--- src/rtl/redmule_mem_sched.sv ---
// redmule_mem_sched: round-robin burst scheduler that hands the streamer port to one requester per burst.
// Define REDMULE_SCHED_WPRIO_EN to give the W load priority with bounded starvation of the others.
module redmule_mem_sched #(
  parameter int unsigned NUM_REQ  = 4,
  parameter int unsigned LEN_W    = 8,
  parameter int unsigned MAX_SKIP = 3,
  localparam int unsigned SEL_W   = (NUM_REQ > 1) ? $clog2(NUM_REQ) : 1
) (
  input  logic                     clk_i,
  input  logic                     rst_ni,
  input  logic                     clear_i,
  input  logic                     enable_i,
  input  logic [NUM_REQ-1:0]       req_i,
  input  logic [NUM_REQ*LEN_W-1:0] len_i,
  output logic [NUM_REQ-1:0]       gnt_o,
  output logic [NUM_REQ-1:0]       done_o,
  output logic                     port_valid_o,
  input  logic                     port_ready_i,
  output logic [SEL_W-1:0]         port_sel_o,
  output logic [LEN_W-1:0]         beat_idx_o,
  output logic                     busy_o
);

  typedef enum logic {S_IDLE, S_BURST} state_t;

  // The skip counter is sized from MAX_SKIP + 1, so keep that sum inside 32 bits.
  if (MAX_SKIP >= 32'h8000_0000) begin : g_max_skip_range
    $error("MAX_SKIP out of range");
  end

  state_t             r_state;
  logic [SEL_W-1:0]   r_last;
  logic [SEL_W-1:0]   r_sel;
  logic [NUM_REQ-1:0] r_gnt;
  logic [LEN_W-1:0]   r_beat;
  logic [LEN_W-1:0]   r_len_m1;
  logic               r_valid;
  logic               r_busy;

  logic [SEL_W-1:0]   w_rr_idx;
  logic               w_rr_found;
  logic [SEL_W-1:0]   w_win;
  logic [LEN_W-1:0]   w_win_len;
  logic [LEN_W-1:0]   w_win_len_m1;
  logic               w_accept;
  logic               w_last;

  // Round-robin candidate: first requester after the previous winner.
  always_comb begin : rr_search
    logic [SEL_W-1:0] v_idx;
    v_idx      = '0;
    w_rr_idx   = r_last;
    w_rr_found = 1'b0;
    for (int unsigned k = 1; k <= NUM_REQ; k++) begin
      v_idx = SEL_W'((32'(r_last) + k) % NUM_REQ);
      if (!w_rr_found && req_i[v_idx]) begin
        w_rr_idx   = v_idx;
        w_rr_found = 1'b1;
      end
    end
  end

`ifdef REDMULE_SCHED_WPRIO_EN
  localparam int unsigned W_IDX  = 1;
  localparam int unsigned SKIP_W = (MAX_SKIP > 0) ? $clog2(MAX_SKIP + 1) : 1;

  logic [SKIP_W-1:0] r_skip;
  logic              w_w_override;

  // W jumps the queue until it has bypassed MAX_SKIP other candidates in a row.
  always_comb begin : w_prio
    w_w_override = req_i[W_IDX] && (w_rr_idx != SEL_W'(W_IDX)) &&
                   (r_skip != SKIP_W'(MAX_SKIP));
    w_win        = w_w_override ? SEL_W'(W_IDX) : w_rr_idx;
  end
`else
  assign w_win = w_rr_idx;
`endif

  always_comb begin : len_mux
    w_win_len = '0;
    for (int unsigned i = 0; i < NUM_REQ; i++) begin
      if (w_win == SEL_W'(i)) begin
        w_win_len = len_i[i*LEN_W +: LEN_W];
      end
    end
    w_win_len_m1 = (w_win_len == '0) ? '0 : w_win_len - LEN_W'(1);
  end

  assign w_accept = r_valid && port_ready_i;
  assign w_last   = (r_beat == r_len_m1);

  // Burst completion is reported in the cycle the last beat is accepted.
  assign done_o       = (w_accept && w_last && !clear_i) ? r_gnt : '0;
  assign gnt_o        = r_gnt;
  assign port_valid_o = r_valid;
  assign port_sel_o   = r_sel;
  assign beat_idx_o   = r_beat;
  assign busy_o       = r_busy;

  always_ff @(posedge clk_i or negedge rst_ni) begin : fsm
    if (!rst_ni) begin
      r_state  <= S_IDLE;
      r_last   <= SEL_W'(NUM_REQ - 1);
      r_sel    <= '0;
      r_gnt    <= '0;
      r_beat   <= '0;
      r_len_m1 <= '0;
      r_valid  <= 1'b0;
      r_busy   <= 1'b0;
`ifdef REDMULE_SCHED_WPRIO_EN
      r_skip   <= '0;
`endif
    end else if (clear_i) begin
      r_state  <= S_IDLE;
      r_last   <= SEL_W'(NUM_REQ - 1);
      r_sel    <= '0;
      r_gnt    <= '0;
      r_beat   <= '0;
      r_valid  <= 1'b0;
      r_busy   <= 1'b0;
`ifdef REDMULE_SCHED_WPRIO_EN
      r_skip   <= '0;
`endif
    end else if (r_state == S_IDLE) begin
      if (enable_i && w_rr_found) begin
        r_state  <= S_BURST;
        r_last   <= w_win;
        r_sel    <= w_win;
        r_gnt    <= NUM_REQ'(1) << w_win;
        r_beat   <= '0;
        r_len_m1 <= w_win_len_m1;
        r_valid  <= 1'b1;
        r_busy   <= 1'b1;
`ifdef REDMULE_SCHED_WPRIO_EN
        r_skip   <= w_w_override ? r_skip + SKIP_W'(1) : '0;
`endif
      end
    end else if (w_accept) begin
      if (w_last) begin
        r_state <= S_IDLE;
        r_sel   <= '0;
        r_gnt   <= '0;
        r_beat  <= '0;
        r_valid <= 1'b0;
        r_busy  <= 1'b0;
      end else begin
        r_beat  <= r_beat + LEN_W'(1);
      end
    end
  end

endmodule

--- config.mk ---
export PLATFORM = ihp-sg13g2
export DESIGN_NAME = redmule_mem_sched
export DESIGN_NICKNAME = d
export VERILOG_FILES = /design/src/rtl/redmule_mem_sched.sv
export SDC_FILE = /design/constraint.sdc
export NUM_CORES = 1
export LEC_CHECK = 0
export BUFFER_PORTS_ARGS = -buffer_cell sg13g2_buf_2
export CORE_MARGIN = 20
export CORE_UTILIZATION = 50
export CTS_CLUSTER_SIZE = 6
export DETAILED_ROUTE_END_ITERATION = 8
export GPL_ROUTABILITY_DRIVEN = 0
export PLACE_DENSITY = 0.88
export SETUP_SLACK_MARGIN = 0.3
export SKIP_CTS_REPAIR_TIMING = 1
export SYNTH_ARGS = -nofsm -noshare
export SYNTH_HDL_FRONTEND = slang
export SYNTH_SLANG_ARGS = --single-unit
--- constraint.sdc ---
create_clock -name clk_i -period 3.33 [get_ports clk_i]
set_clock_uncertainty 0.15 [all_clocks]
set_input_delay 0.333 -clock clk_i [delete_from_list [all_inputs] [get_ports clk_i]]
set_output_delay 0.333 -clock clk_i [all_outputs]
set_load 0.01 [all_outputs]
## After elaboration in Yosys (flattened, before gate mapping)

Cells that the tools add are included.

| word-level totals | value |
|---|---|
| register bits after elaboration | 26 |
| latch bits | 0 |
| bits in writable memories | 0 |
| ROM bits | 0 |
| bits of input ports | 41 |
| output and inout port bits | 20 |
| logic and storage cells | 95 |
| memories kept | 0 |

| operators by class | value |
|---|---|
| add/subtract/negate cells | 6 |
| $mul | 0 |
| divide/modulo/power cells | 0 |
| magnitude comparators | 4 |
| equal/unequal tests | 7 |
| shift operators | 1 |
| muxes and demuxes | 49 |
| bitwise gates (word level) | 2 |
| reductions and logical operators | 19 |

Operator list:

| operator | number |
|---|---|
| $mux 8 | 10 |
| $mux 4 | 6 |
| $mux 2 | 11 |
| $mux 1 | 18 |
| $lt 2x3->1 const B | 4 |
| $add 8x1->8 const B | 1 |
| $bmux 1 s2 | 4 |
| $eq 8x8->1 | 1 |
| $logic_not 8->1 | 1 |
| $sub 8x1->8 const B | 1 |
| $logic_and 1x1->1 | 7 |
| $ne 3x2->1 const B | 2 |
| $reduce_and 3->1 | 2 |
| $add 2x1->2 const B | 2 |
| $add 2x2->2 const B | 2 |
| $eq 2x2->1 const B | 2 |
| $logic_not 1->1 | 4 |
| $reduce_and 2->1 | 2 |
| $shl 1x2->4 const A | 1 |
| $reduce_bool 3->1 | 1 |
| $eq 2x1->1 const B | 1 |
| $logic_not 2->1 | 1 |
| $ne 2x2->1 const B | 1 |
| $not 1->1 | 2 |
| $reduce_bool 2->1 | 1 |

## Longest topological paths before layout

Gate-level depths: netlist of run 1.

| logic depth | value |
|---|---|
| word-level depth | 20 |
| mapped depth | 10 |
| mapped depth without buffers | 7 |

## Least setup slack after synthesis of run 1

Ideal clock, no wire load.

| path | value |
|---|---|
| path kind | input to register |
| start | input port req_i[0] |
| end | register r_len_m1[5] |
| arrival | 1423 ps |
| required time | 3044 ps |
| slack | 1622 ps |
| stages on the path | 8 |
| buffers on the path | 1 |
| cells stage by stage | or2_2 -> buf_2 -> and4_1 -> or4_1 -> mux2_1 -> nor4_2 -> and4_1 -> a221oi_1 |

| on the way | value |
|---|---|
| cells in the longest elaborated chain, start to end | 19 |
| elaborated cells on any way between the ends | 35 |

Ends and longest elaborated chain:

| what | RTL line | text |
|---|---|---|
| start, declared | 13 | `input logic [NUM_REQ-1:0] req_i,` |
| $bmux 1 s2 | 56 | `if (!w_rr_found && req_i[v_idx]) begin` |
| $mux 1 (implied by the code) | 56 |  |
| $mux 1 | 56 |  |
| $logic_not 1->1 | 56 |  |
| $logic_and 1x1->1 | 56 |  |
| $mux 1 | 56 |  |
| $logic_not 1->1 | 56 |  |
| $logic_and 1x1->1 | 56 |  |
| $mux 1 | 56 |  |
| $logic_not 1->1 | 56 |  |
| $logic_and 1x1->1 | 56 |  |
| $mux 2 | 56 |  |
| $logic_not 2->1 | 83 | `if (w_win == SEL_W'(i)) begin` |
| $mux 8 (4 in a row) | 83 |  |
| $sub 8x1->8 / $logic_not 8->1 (equally long branches) | 87 | `w_win_len_m1 = (w_win_len == '0) ? '0 : w_win_len - LEN_W'(1);` |
| $mux 8 | 87 |  |
| end signal, assigned | 132 | `r_len_m1 <= w_win_len_m1;` |
| end, declared | 36 | `logic [LEN_W-1:0] r_len_m1;` |

Several ways; a longest one is shown, not always the timed one. The select of a mux whose other input is x is not followed.
A chain may end at the register's enable or synchronous reset.

## Final worst setup path of run 1

| path | value |
|---|---|
| start | register r_last[0] |
| end | register r_len_m1[6] |

| on the way | value |
|---|---|
| cells in the longest elaborated chain, start to end | 20 |
| elaborated cells on any way between the ends | 39 |

Ends and longest elaborated chain:

| what | RTL line | text |
|---|---|---|
| start, declared | 32 | `logic [SEL_W-1:0] r_last;` |
| start signal, assigned | 104 | `r_last <= SEL_W'(NUM_REQ - 1);` |
| start signal, assigned | 116 | `r_last <= SEL_W'(NUM_REQ - 1);` |
| start signal, assigned | 128 | `r_last <= w_win;` |
| $add 2x1->2 | 55 | `v_idx = SEL_W'((32'(r_last) + k) % NUM_REQ);` |
| $bmux 1 s2 | 56 |  |
| $mux 1 (implied by the code) | 56 |  |
| $mux 1 | 56 |  |
| $logic_not 1->1 | 56 |  |
| $logic_and 1x1->1 | 56 |  |
| $mux 1 | 56 |  |
| $logic_not 1->1 | 56 |  |
| $logic_and 1x1->1 | 56 |  |
| $mux 1 | 56 |  |
| $logic_not 1->1 | 56 |  |
| $logic_and 1x1->1 | 56 |  |
| $mux 2 | 56 |  |
| $logic_not 2->1 | 83 |  |
| $mux 8 (4 in a row) | 83 |  |
| $sub 8x1->8 / $logic_not 8->1 (equally long branches) | 87 |  |
| $mux 8 | 87 |  |

Several ways; a longest one is shown, not always the timed one. The select of a mux whose other input is x is not followed.

==> results of run 1 <==
-- cells by family after synthesis --
family                 share of synthesized area [%]
AO/OA/AOI/OAI                                  11.58
multiplexers                                   8.159
flip-flops                                     34.30
XOR/XNOR                                       6.253
AND/OR/NAND/NOR                                34.00
buffers and inverters                          5.716
-- routing by layer --
metal | GRT usage [%] | wire length (um) | vias to the layer above
Metal5 | 0 | 0 | -
Metal4 | 0.09014 | 379 | 0
Metal3 | 10.37 | 3415 | 71
Metal2 | 19.14 | 4170 | 898
Metal1 | - | - | 1072
-- final timing paths --
| path | start | end | slack (ns) | depth (start not counted) |
|---|---|---|---|---|
| max | r_last[0] | r_len_m1[6] | 1.04 | 8 |
| min | port_sel_o[0] | port_sel_o[0] | 0.14 | 2 |
| max reg2reg | r_last[0] | r_len_m1[6] | 1.04 | 8 |
| min reg2reg | port_sel_o[0] | port_sel_o[0] | 0.14 | 2 |
| max in group asynchronous | rst_ni | r_last[0] | 2.53 | 2 |
| min in group asynchronous | rst_ni | beat_idx_o[7] | 0.23 | 1 |
-- state kept, by name (all words and copies together), names as in the netlist --
register	cells
busy_o	1
r_state	1
r_len_m1	8
port_sel_o	2
r_last	2
gnt_o	4
beat_idx_o	8
-- power groups by stage --
stage	Sequential, mW	Clock (mW)	Combinational (mW)
after floorplan	0.499	0	0.155
after global placement	0.500	0	0.211
after detailed placement	0.501	0	0.216
after CTS	0.496	0.124	0.216
after global routing	0.499	0.134	0.239
final	0.496	0.120	0.217
-- synthesized netlist by cell type (all sizes together) --
library cell   n
and2          16
a22oi          3
mux2           6
nor4           3
or2            3
dfrbpq        26
nand3          7
mux4           5
xor2           5
a21oi         13
a21o           4
nand3b         2
or4            4
buf           18
nand4         19
nor2b          8
o21ai         22
and4          10
nand2         19
inv           11
nor2          18
nor3          10
or3            2
a221oi         2
xnor2         11
nand2b         9
-- area by class of cell --
type | count | area [um^2]
clock buffers | 5 | 72.58
clock inverters | 2 | 10.89
fillers | 424 | 2825
inverters | 11 | 59.88
multi-input cells | 201 | 2228
flip-flops and latches | 26 | 1274
repair buffers | 78 | 675.0
-- critical path, delay by kind of cell, from the launching register on --
| family | cells | cell delay, ns |
|---|---|---|
| compound gates | 1 | 0.10 |
| buf+inv | 1 | 0.30 |
| simple gates | 5 | 1.23 |
| flops | 1 | 0.22 |
| mux | 1 | 0.18 |
==> flow_summary.json, run 1 <==
{
  "drt-total-wl_um": 7966,
  "fmax_ghz": 0.4359,
  "synth_area_per_cell_um2": 14.51,
  "synth.distinct_cells": 33,
  "hpwl_um": 6662,
  "synth_nets": 297,
  "syn-cell-area_um2": 3714,
  "drc": 0,
  "core_region_area_um2": 7145,
  "placed_cells": 316,
  "finalSetupTns_ns": 0,
  "cts.sinks": 26,
  "viasPerCell": 6.319,
  "place_area_um2": 4237,
  "stdcell_count": 323,
  "final_cell_mix": "buf_2, dfrbpq_1, o21ai_1",
  "postRouteAntennaNets": 0,
  "initial_utilization_pct": 51.98,
  "p_seq_share_pct": 59.5,
  "cts_tree": "done",
  "finalWorstSetupSlack_ns": 1.036,
  "fp.dieW_um": 126.2,
  "taps": 0,
  "design_area_um2": 4320,
  "yosys_register_bits": 26,
  "grt_pass1_vias": 2027,
  "cp.arrival_ns": 2.22,
  "yosysWarnings": 1,
  "start_kind": "flop",
  "synthToLayoutAreaGrowth_pct": 16.32,
  "routedWlPerCell_um": 24.66,
  "io_buffers": 60,
  "p_clk_share_pct": 14.4,
  "clk_latency_ns": 0.19,
  "endpoint_kind": "flop",
  "crit_required_ns": 3.26,
  "relSlewSlack_pct": 68.06,
  "critPathMaxStageDelay_ns": 0.64,
  "die_h_um": 126.2,
  "cts_made_buffers": 5,
  "finalCritPeriodShare_pct": 68.89,
  "synth_area_leader_cell": "dfrbpq_1",
  "grt_usage_pct": 7.108,
  "p_int_uw": 639.5,
  "num_rows": 22,
  "fin_hold_ws_ns": 0.1399,
  "slew_violations": 0,
  "worst_slew_pin_slew_ns": 0.8008,
  "antenna_found_initial": 0,
  "crit_chain": "nand2_1, a21oi_1, nor3_1, buf_1, mux2_2, nand3b_1, or4_1, nand3_1",
  "finalSetupViolCount": 0,
  "root_buffer": "buf_4",
  "drv_cap": 0,
  "power_frac_comb_pct": 26.1,
  "cts_buffer_depth": 2,
  "ys_seq_area_share_pct": 34.30,
  "swShare_pct": 23.24,
  "p_per_area_nw_per_um2": 192.9,
  "drt-initial-drc-count": 161,
  "n_antenna_cell": 0,
  "grt.overflow.total": 0,
  "status": "completed",
  "nets": 364,
  "routed-via-count": 2041,
  "fin_crit_ns": 2.294,
  "synth_area_leaders": "dfrbpq_1, nand4_1, o21ai_1",
  "rsz0062_at_grt": "no",
  "path_clk_slew_ns": 0.04,
  "p_sw_uw": 193.7,
  "io_pins": 61,
  "grt_max_degree": 9,
  "cp_slowest_cell": "nor3_1",
  "hold_viol": 0,
  "min_path_type": "reg2reg",
  "cellLeakagePower_nw": 193.0,
  "p_total_uw": 833.4,
  "htree_levels": 2,
  "drive_gt1_share_pct": 21.98,
  "syn-instance-count": 256,
  "synth_top_area_share_pct": 34.30,
  "peakVddDrop_uv": 1468,
  "final_common_cell": "buf_2",
  "drv_fanout": 0,
  "first_pass_iters": 4,
  "final_core_util_pct": 60.46,
  "post-place-ws_ns": 0.8838,
  "die_area_um2": 15920,
  "worst-setup-path-type": "reg2reg",
  "path_max_fanout": 8,
  "grt_pass1_wl_um": 12730
}
(Power assumes the default switching activity.)
==> run 2, diff against run 1 <==
- ABC_AREA: default -> 1
- PLACE_DENSITY: 0.88 -> 0.89
- clock period: 3.33 -> 2.3 ns (I/O delays scaled with it)
==> flow_summary.json, run 2 <==
{
  "drive_gt1_share_pct": 37.02,
  "synth_commonest_cells": "nand2_1, dfrbpq_1, nor2_1",
  "nets": 402,
  "fmax_ghz": 0.4534,
  "hold_viol": 0,
  "grt_usage_pct": 6.611,
  "syn-instance-count": 255,
  "grt_max_degree": 9,
  "relSlewSlack_pct": 91.44,
  "grt.overflow.total": 0,
  "htree_levels": 2,
  "die_h_um": 121.4,
  "num_rows": 20,
  "drv_cap": 0,
  "endpoint_kind": "flop",
  "r2r_slack_ns": 0.09,
  "antenna_found_initial": 0,
  "routed-via-count": 2081,
  "synth_ff_type": "dfrbpq_1",
  "cts_made_buffers": 5,
  "yosysWarnings": 1,
  "final_core_util_pct": 71.72,
  "synth.distinct_cells": 26,
  "postRouteAntennaNets": 0,
  "cp-endpoint": "r_len_m1[3]",
  "cts_tree": "done",
  "core_region_area_um2": 6133,
  "die_area_um2": 14750,
  "taps": 0,
  "final_cell_mix": "buf_2, nand2_1, buf_1",
  "cp.arrival_ns": 2.14,
  "reg2reg_depth": 18,
  "io_pins": 61,
  "post-place-ws_ns": 0.04786,
  "routedWlPerCell_um": 22.28,
  "synth_top_area_share_pct": 38.40,
  "n_antenna_cell": 0,
  "finalSetupTns_ns": 0,
  "synth_area_leader_cell": "dfrbpq_1",
  "path_max_fanout": 7,
  "drt-total-wl_um": 8066,
  "rsz0062_at_grt": "yes",
  "first_pass_iters": 4,
  "final_common_cell": "buf_2",
  "fp.dieW_um": 121.4,
  "synth_nets": 296,
  "fin_crit_ns": 2.206,
  "grt_pass1_vias": 1843,
  "finalWorstSetupSlack_ns": 0.09421,
  "slew_violations": 0,
  "cts_buffer_depth": 2,
  "finalCritPeriodShare_pct": 95.90,
  "ys_seq_area_share_pct": 38.40,
  "yosys_register_bits": 26,
  "worst-setup-path-type": "reg2reg",
  "syn-cell-area_um2": 3317,
  "clk_latency_ns": 0.19,
  "r2r-end": "r_len_m1[3]",
  "drc": 0,
  "viasPerCell": 5.749,
  "synth_area_per_cell_um2": 13.01,
  "root_buffer": "buf_4",
  "synth_most_common_cell": "nand2_1",
  "io_buffers": 60,
  "initial_utilization_pct": 54.08,
  "synthToLayoutAreaGrowth_pct": 32.60,
  "drv_fanout": 0,
  "finalSetupViolCount": 0,
  "crit_required_ns": 2.23,
  "start_kind": "flop",
  "timing.rr.start": "r_last[0]",
  "num-fill-cells": 291,
  "setup.worst_path.start": "r_last[0]",
  "min_path_type": "in2async",
  "synth_area_leaders": "dfrbpq_1, nand2_1, nor2b_1",
  "status": "completed",
  "hpwl_um": 5860,
  "grt_pass1_wl_um": 10870,
  "cts.sinks": 26,
  "worst_slew_pin_slew_ns": 0.2147,
  "path_clk_slew_ns": 0.05,
  "drt-initial-drc-count": 115
}
run 2: final cells by class:
| cell class | instances | area, um^2 | area share, % |
|---|---|---|---|
| Multi-Input combinational cell | 204 | 1998 | 45.42 |
| Sequential cell | 26 | 1276 | 29.00 |
| Inverter | 21 | 139.7 | 3.177 |
| Timing Repair Buffer | 103 | 894.5 | 20.34 |
| Clock buffer | 6 | 79.83 | 1.815 |
| Clock inverter | 2 | 10.89 | 0.2475 |
run 2: per-stage QoR:
step | area (um^2) | instances | hold WS (ns)
4_1_cts | 3959 | 329 | 0.1123
5_1_grt | 4398 | 362 | 0.1038
3_5_place_dp | 3868 | 321 | 0.1468
3_3_place_gp | 3868 | 321 | 0.1421
6_report | 4398 | 362 | 0.1154
2_1_floorplan | 3319 | 255 | 0.1296
run 2: how the worst min path moves through the flow:
stage,startpoint,endpoint,slack [ns],cells after the start
after floorplan,r_len_m1[0],r_len_m1[0],0.13,2
final,rst_ni,r_len_m1[0],0.12,1
after global routing,rst_ni,r_len_m1[0],0.10,1
after CTS,rst_ni,r_len_m1[0],0.11,1
after detailed placement,r_len_m1[1],r_len_m1[1],0.15,2
after global placement,port_sel_o[1],port_sel_o[1],0.14,2
run 2: cell families (layout without fill, tap and decap cells):
family	Yosys count	after routing	synth area share, %
AO/OA/AOI/OAI	29	29	8.474
XOR/XNOR	13	13	5.690
buffers and inverters	25	132	5.854
flip-flops	26	26	38.40
AND/OR/NAND/NOR	162	162	41.58
run 2: critical path, stage by stage, from the launching register on:
cell and delay [ns]:
dfrbpq_2 0.25, buf_8 0.10, xnor2_1 0.11, nand2_2 0.07
nand2_2 0.08, a21oi_2 0.11, xnor2_1 0.12, buf_2 0.12
nor2_2 0.07, buf_1 0.09, a21oi_1 0.09, nand2_2 0.09
nor3_2 0.14, nand2_2 0.08, nor2_2 0.07, nand3_1 0.13
buf_2 0.12, nand2_1 0.04, nand2_1 0.04
run 2: layer usage:
| layer | routed length (um) | track usage, % | vias up |
|---|---|---|---|
| Metal1 | - | - | 1049 |
| Metal2 | 4179 | 15.84 | 959 |
| Metal3 | 3539 | 11.14 | 73 |
| Metal4 | 346 | 0 | 0 |
| Metal5 | 0 | 0 | - |
Power of run 2 is left out: the tool's default activity adds up to more than one toggle a clock period on the data nets, which glitch-free logic cannot reach.
==> run 3, diff against run 2 <==
- ABC_AREA: 1 -> 0
- PLACE_DENSITY: 0.89 -> 0.88
==> flow_summary.json, run 3 (same netlist as run 1, synthesis figures left out) <==
{
  "status": "completed",
  "metal2Wirelength_um": 4414,
  "finalSetupViolCount": 0,
  "post-place-ws_ns": 0.3506,
  "fmax_ghz": 0.5320,
  "wl_metal4_um": 360,
  "final_common_cell": "buf_2",
  "dr_wl_metal3_um": 3351,
  "final_cell_mix": "buf_2, dfrbpq_1, o21ai_1",
  "routedWlPerCell_um": 25.00,
  "cts_tree": "done",
  "drive_gt1_share_pct": 23.38,
  "crit_chain": "buf_1, buf_2, buf_1, nor2b_1, o21ai_1, and4_1, mux2_1, nand3b_1, buf_4, or4_1, nand3_1",
  "die_area_um2": 15920,
  "drc": 0,
  "p_int_uw": 931.0,
  "num_rows": 22,
  "io_pins": 61,
  "relSlewSlack_pct": 85.63,
  "viasPerCell": 6.363,
  "drt-initial-drc-count": 135,
  "core_region_area_um2": 7145,
  "drv_fanout": 0,
  "synthToLayoutAreaGrowth_pct": 17.39,
  "path_clk_slew_ns": 0.05,
  "swShare_pct": 23.49,
  "p_per_area_nw_per_um2": 279.2,
  "num-fill-cells": 381,
  "hpwl_um": 6798,
  "worst-setup-path-type": "reg2reg",
  "n_antenna_cell": 0,
  "peakVddDrop_uv": 2762,
  "cts_buffer_depth": 2,
  "start_kind": "flop",
  "placed_cells": 316,
  "nets": 366,
  "rsz0062_at_grt": "no",
  "endpoint_kind": "flop",
  "grt_pass1_vias": 2009,
  "cellLeakagePower_nw": 198.3,
  "finalSetupTns_ns": 0,
  "grt.overflow.total": 0,
  "critPathTopFamily": "simple AND/OR/NAND/NOR gates",
  "slew_violations": 0,
  "power_frac_comb_pct": 26.7,
  "postRouteAntennaNets": 0,
  "finalCritPeriodShare_pct": 81.73,
  "htree_levels": 2,
  "antenna_found_initial": 0,
  "cp_slowest_cell": "dfrbpq_1",
  "stdcell_count": 325,
  "finalWorstSetupSlack_ns": 0.4203,
  "cp.arrival_ns": 1.81,
  "p_seq_share_pct": 58.9,
  "crit_required_ns": 2.23,
  "p_sw_uw": 285.9,
  "cts_made_buffers": 5,
  "io_buffers": 60,
  "root_buffer": "buf_4",
  "routed-via-count": 2068,
  "taps": 0,
  "final_core_util_pct": 61.02,
  "clk_latency_ns": 0.20,
  "initial_utilization_pct": 51.98,
  "drt-total-wl_um": 8126,
  "min_path_type": "in2async",
  "die_h_um": 126.2,
  "worst_slew_pin_slew_ns": 0.3603,
  "grt_pass1_wl_um": 12540,
  "p_clk_share_pct": 14.4,
  "grt_usage_pct": 6.985,
  "cts.sinks": 26,
  "p_total_mw": 1.217,
  "critPathMaxStageDelay_ns": 0.21,
  "first_pass_iters": 4,
  "fin_crit_ns": 1.880,
  "path_max_fanout": 8,
  "hold_viol": 0,
  "fp.dieW_um": 126.2,
  "drv_cap": 0,
  "cp.buffers_inverters": 4,
  "grt_max_degree": 9,
  "cp_common_cell": "buf_1",
  "r2r_slack_ns": 0.42
}
## run 3: cell types whose count changed in the layout (fill, tap and decap cells not counted), moves of 8 or more
cell,change
and2_1,+14
and4_1,+10
buf_1,-23
nand2_1,-23
nand2_2,-33
nand3_1,-8
nand4_1,+18
nor2_2,-10
nor2b_1,-11
o21ai_1,+9
## run 3: area by class of cell
class | instances | area, um^2 | area share, %
clock inverters | 2 | 10.89 | 0.2497
flip-flops and latches | 26 | 1274 | 29.21
clock buffers | 5 | 72.58 | 1.665
multi-input cells | 201 | 2235 | 51.27
inverters | 11 | 59.88 | 1.373
repair buffers | 80 | 707.6 | 16.23
## run 3: power by group through the flow
stage / registers, mW / logic, mW / clock network [mW]
after global placement: 0.724 / 0.305 / 0
after floorplan: 0.722 / 0.224 / 0
after global routing: 0.722 / 0.353 / 0.193
final: 0.717 / 0.325 / 0.175
after CTS: 0.717 / 0.317 / 0.181
after detailed placement: 0.725 / 0.316 / 0
## run 3: path summary, 6_finish.rpt
check,startpoint,end,cells past startpoint
worst max-delay path,r_last[1],r_len_m1[6],11
worst min-delay path,rst_ni,r_len_m1[7],1
worst max register to register,r_last[1],r_len_m1[6],11
worst min register to register,port_sel_o[0],port_sel_o[0],2
max in group asynchronous,rst_ni,r_state,2
min in group clk_i,port_sel_o[0],port_sel_o[0],2
## run 3: routing by layer
metal   vias to the layer above  global-route usage (%)  share of wire, %
Metal1                     1074                       -                 -
Metal2                      918                   18.54                54
Metal4                        0                  0.2103               4.4
Metal3                       76                   10.31                41
Metal5                        -                       0                 0
## run 3: through the flow
stage	hold slack, ns	cell area (um^2)
finish	0.1215	4360
global route	0.1170	4360
global placement	0.1330	4246
floorplan	0.1203	3714
CTS	0.1193	4329
detailed placement	0.1321	4246
## run 3: worst register-to-register path, delay by kind of cell (launching register included)
| kind | cells | stage delay [ns] |
|---|---|---|
| mux | 1 | 0.17 |
| simple gates | 5 | 0.62 |
| buf+inv | 4 | 0.58 |
| compound gates | 1 | 0.05 |
| flops | 1 | 0.21 |
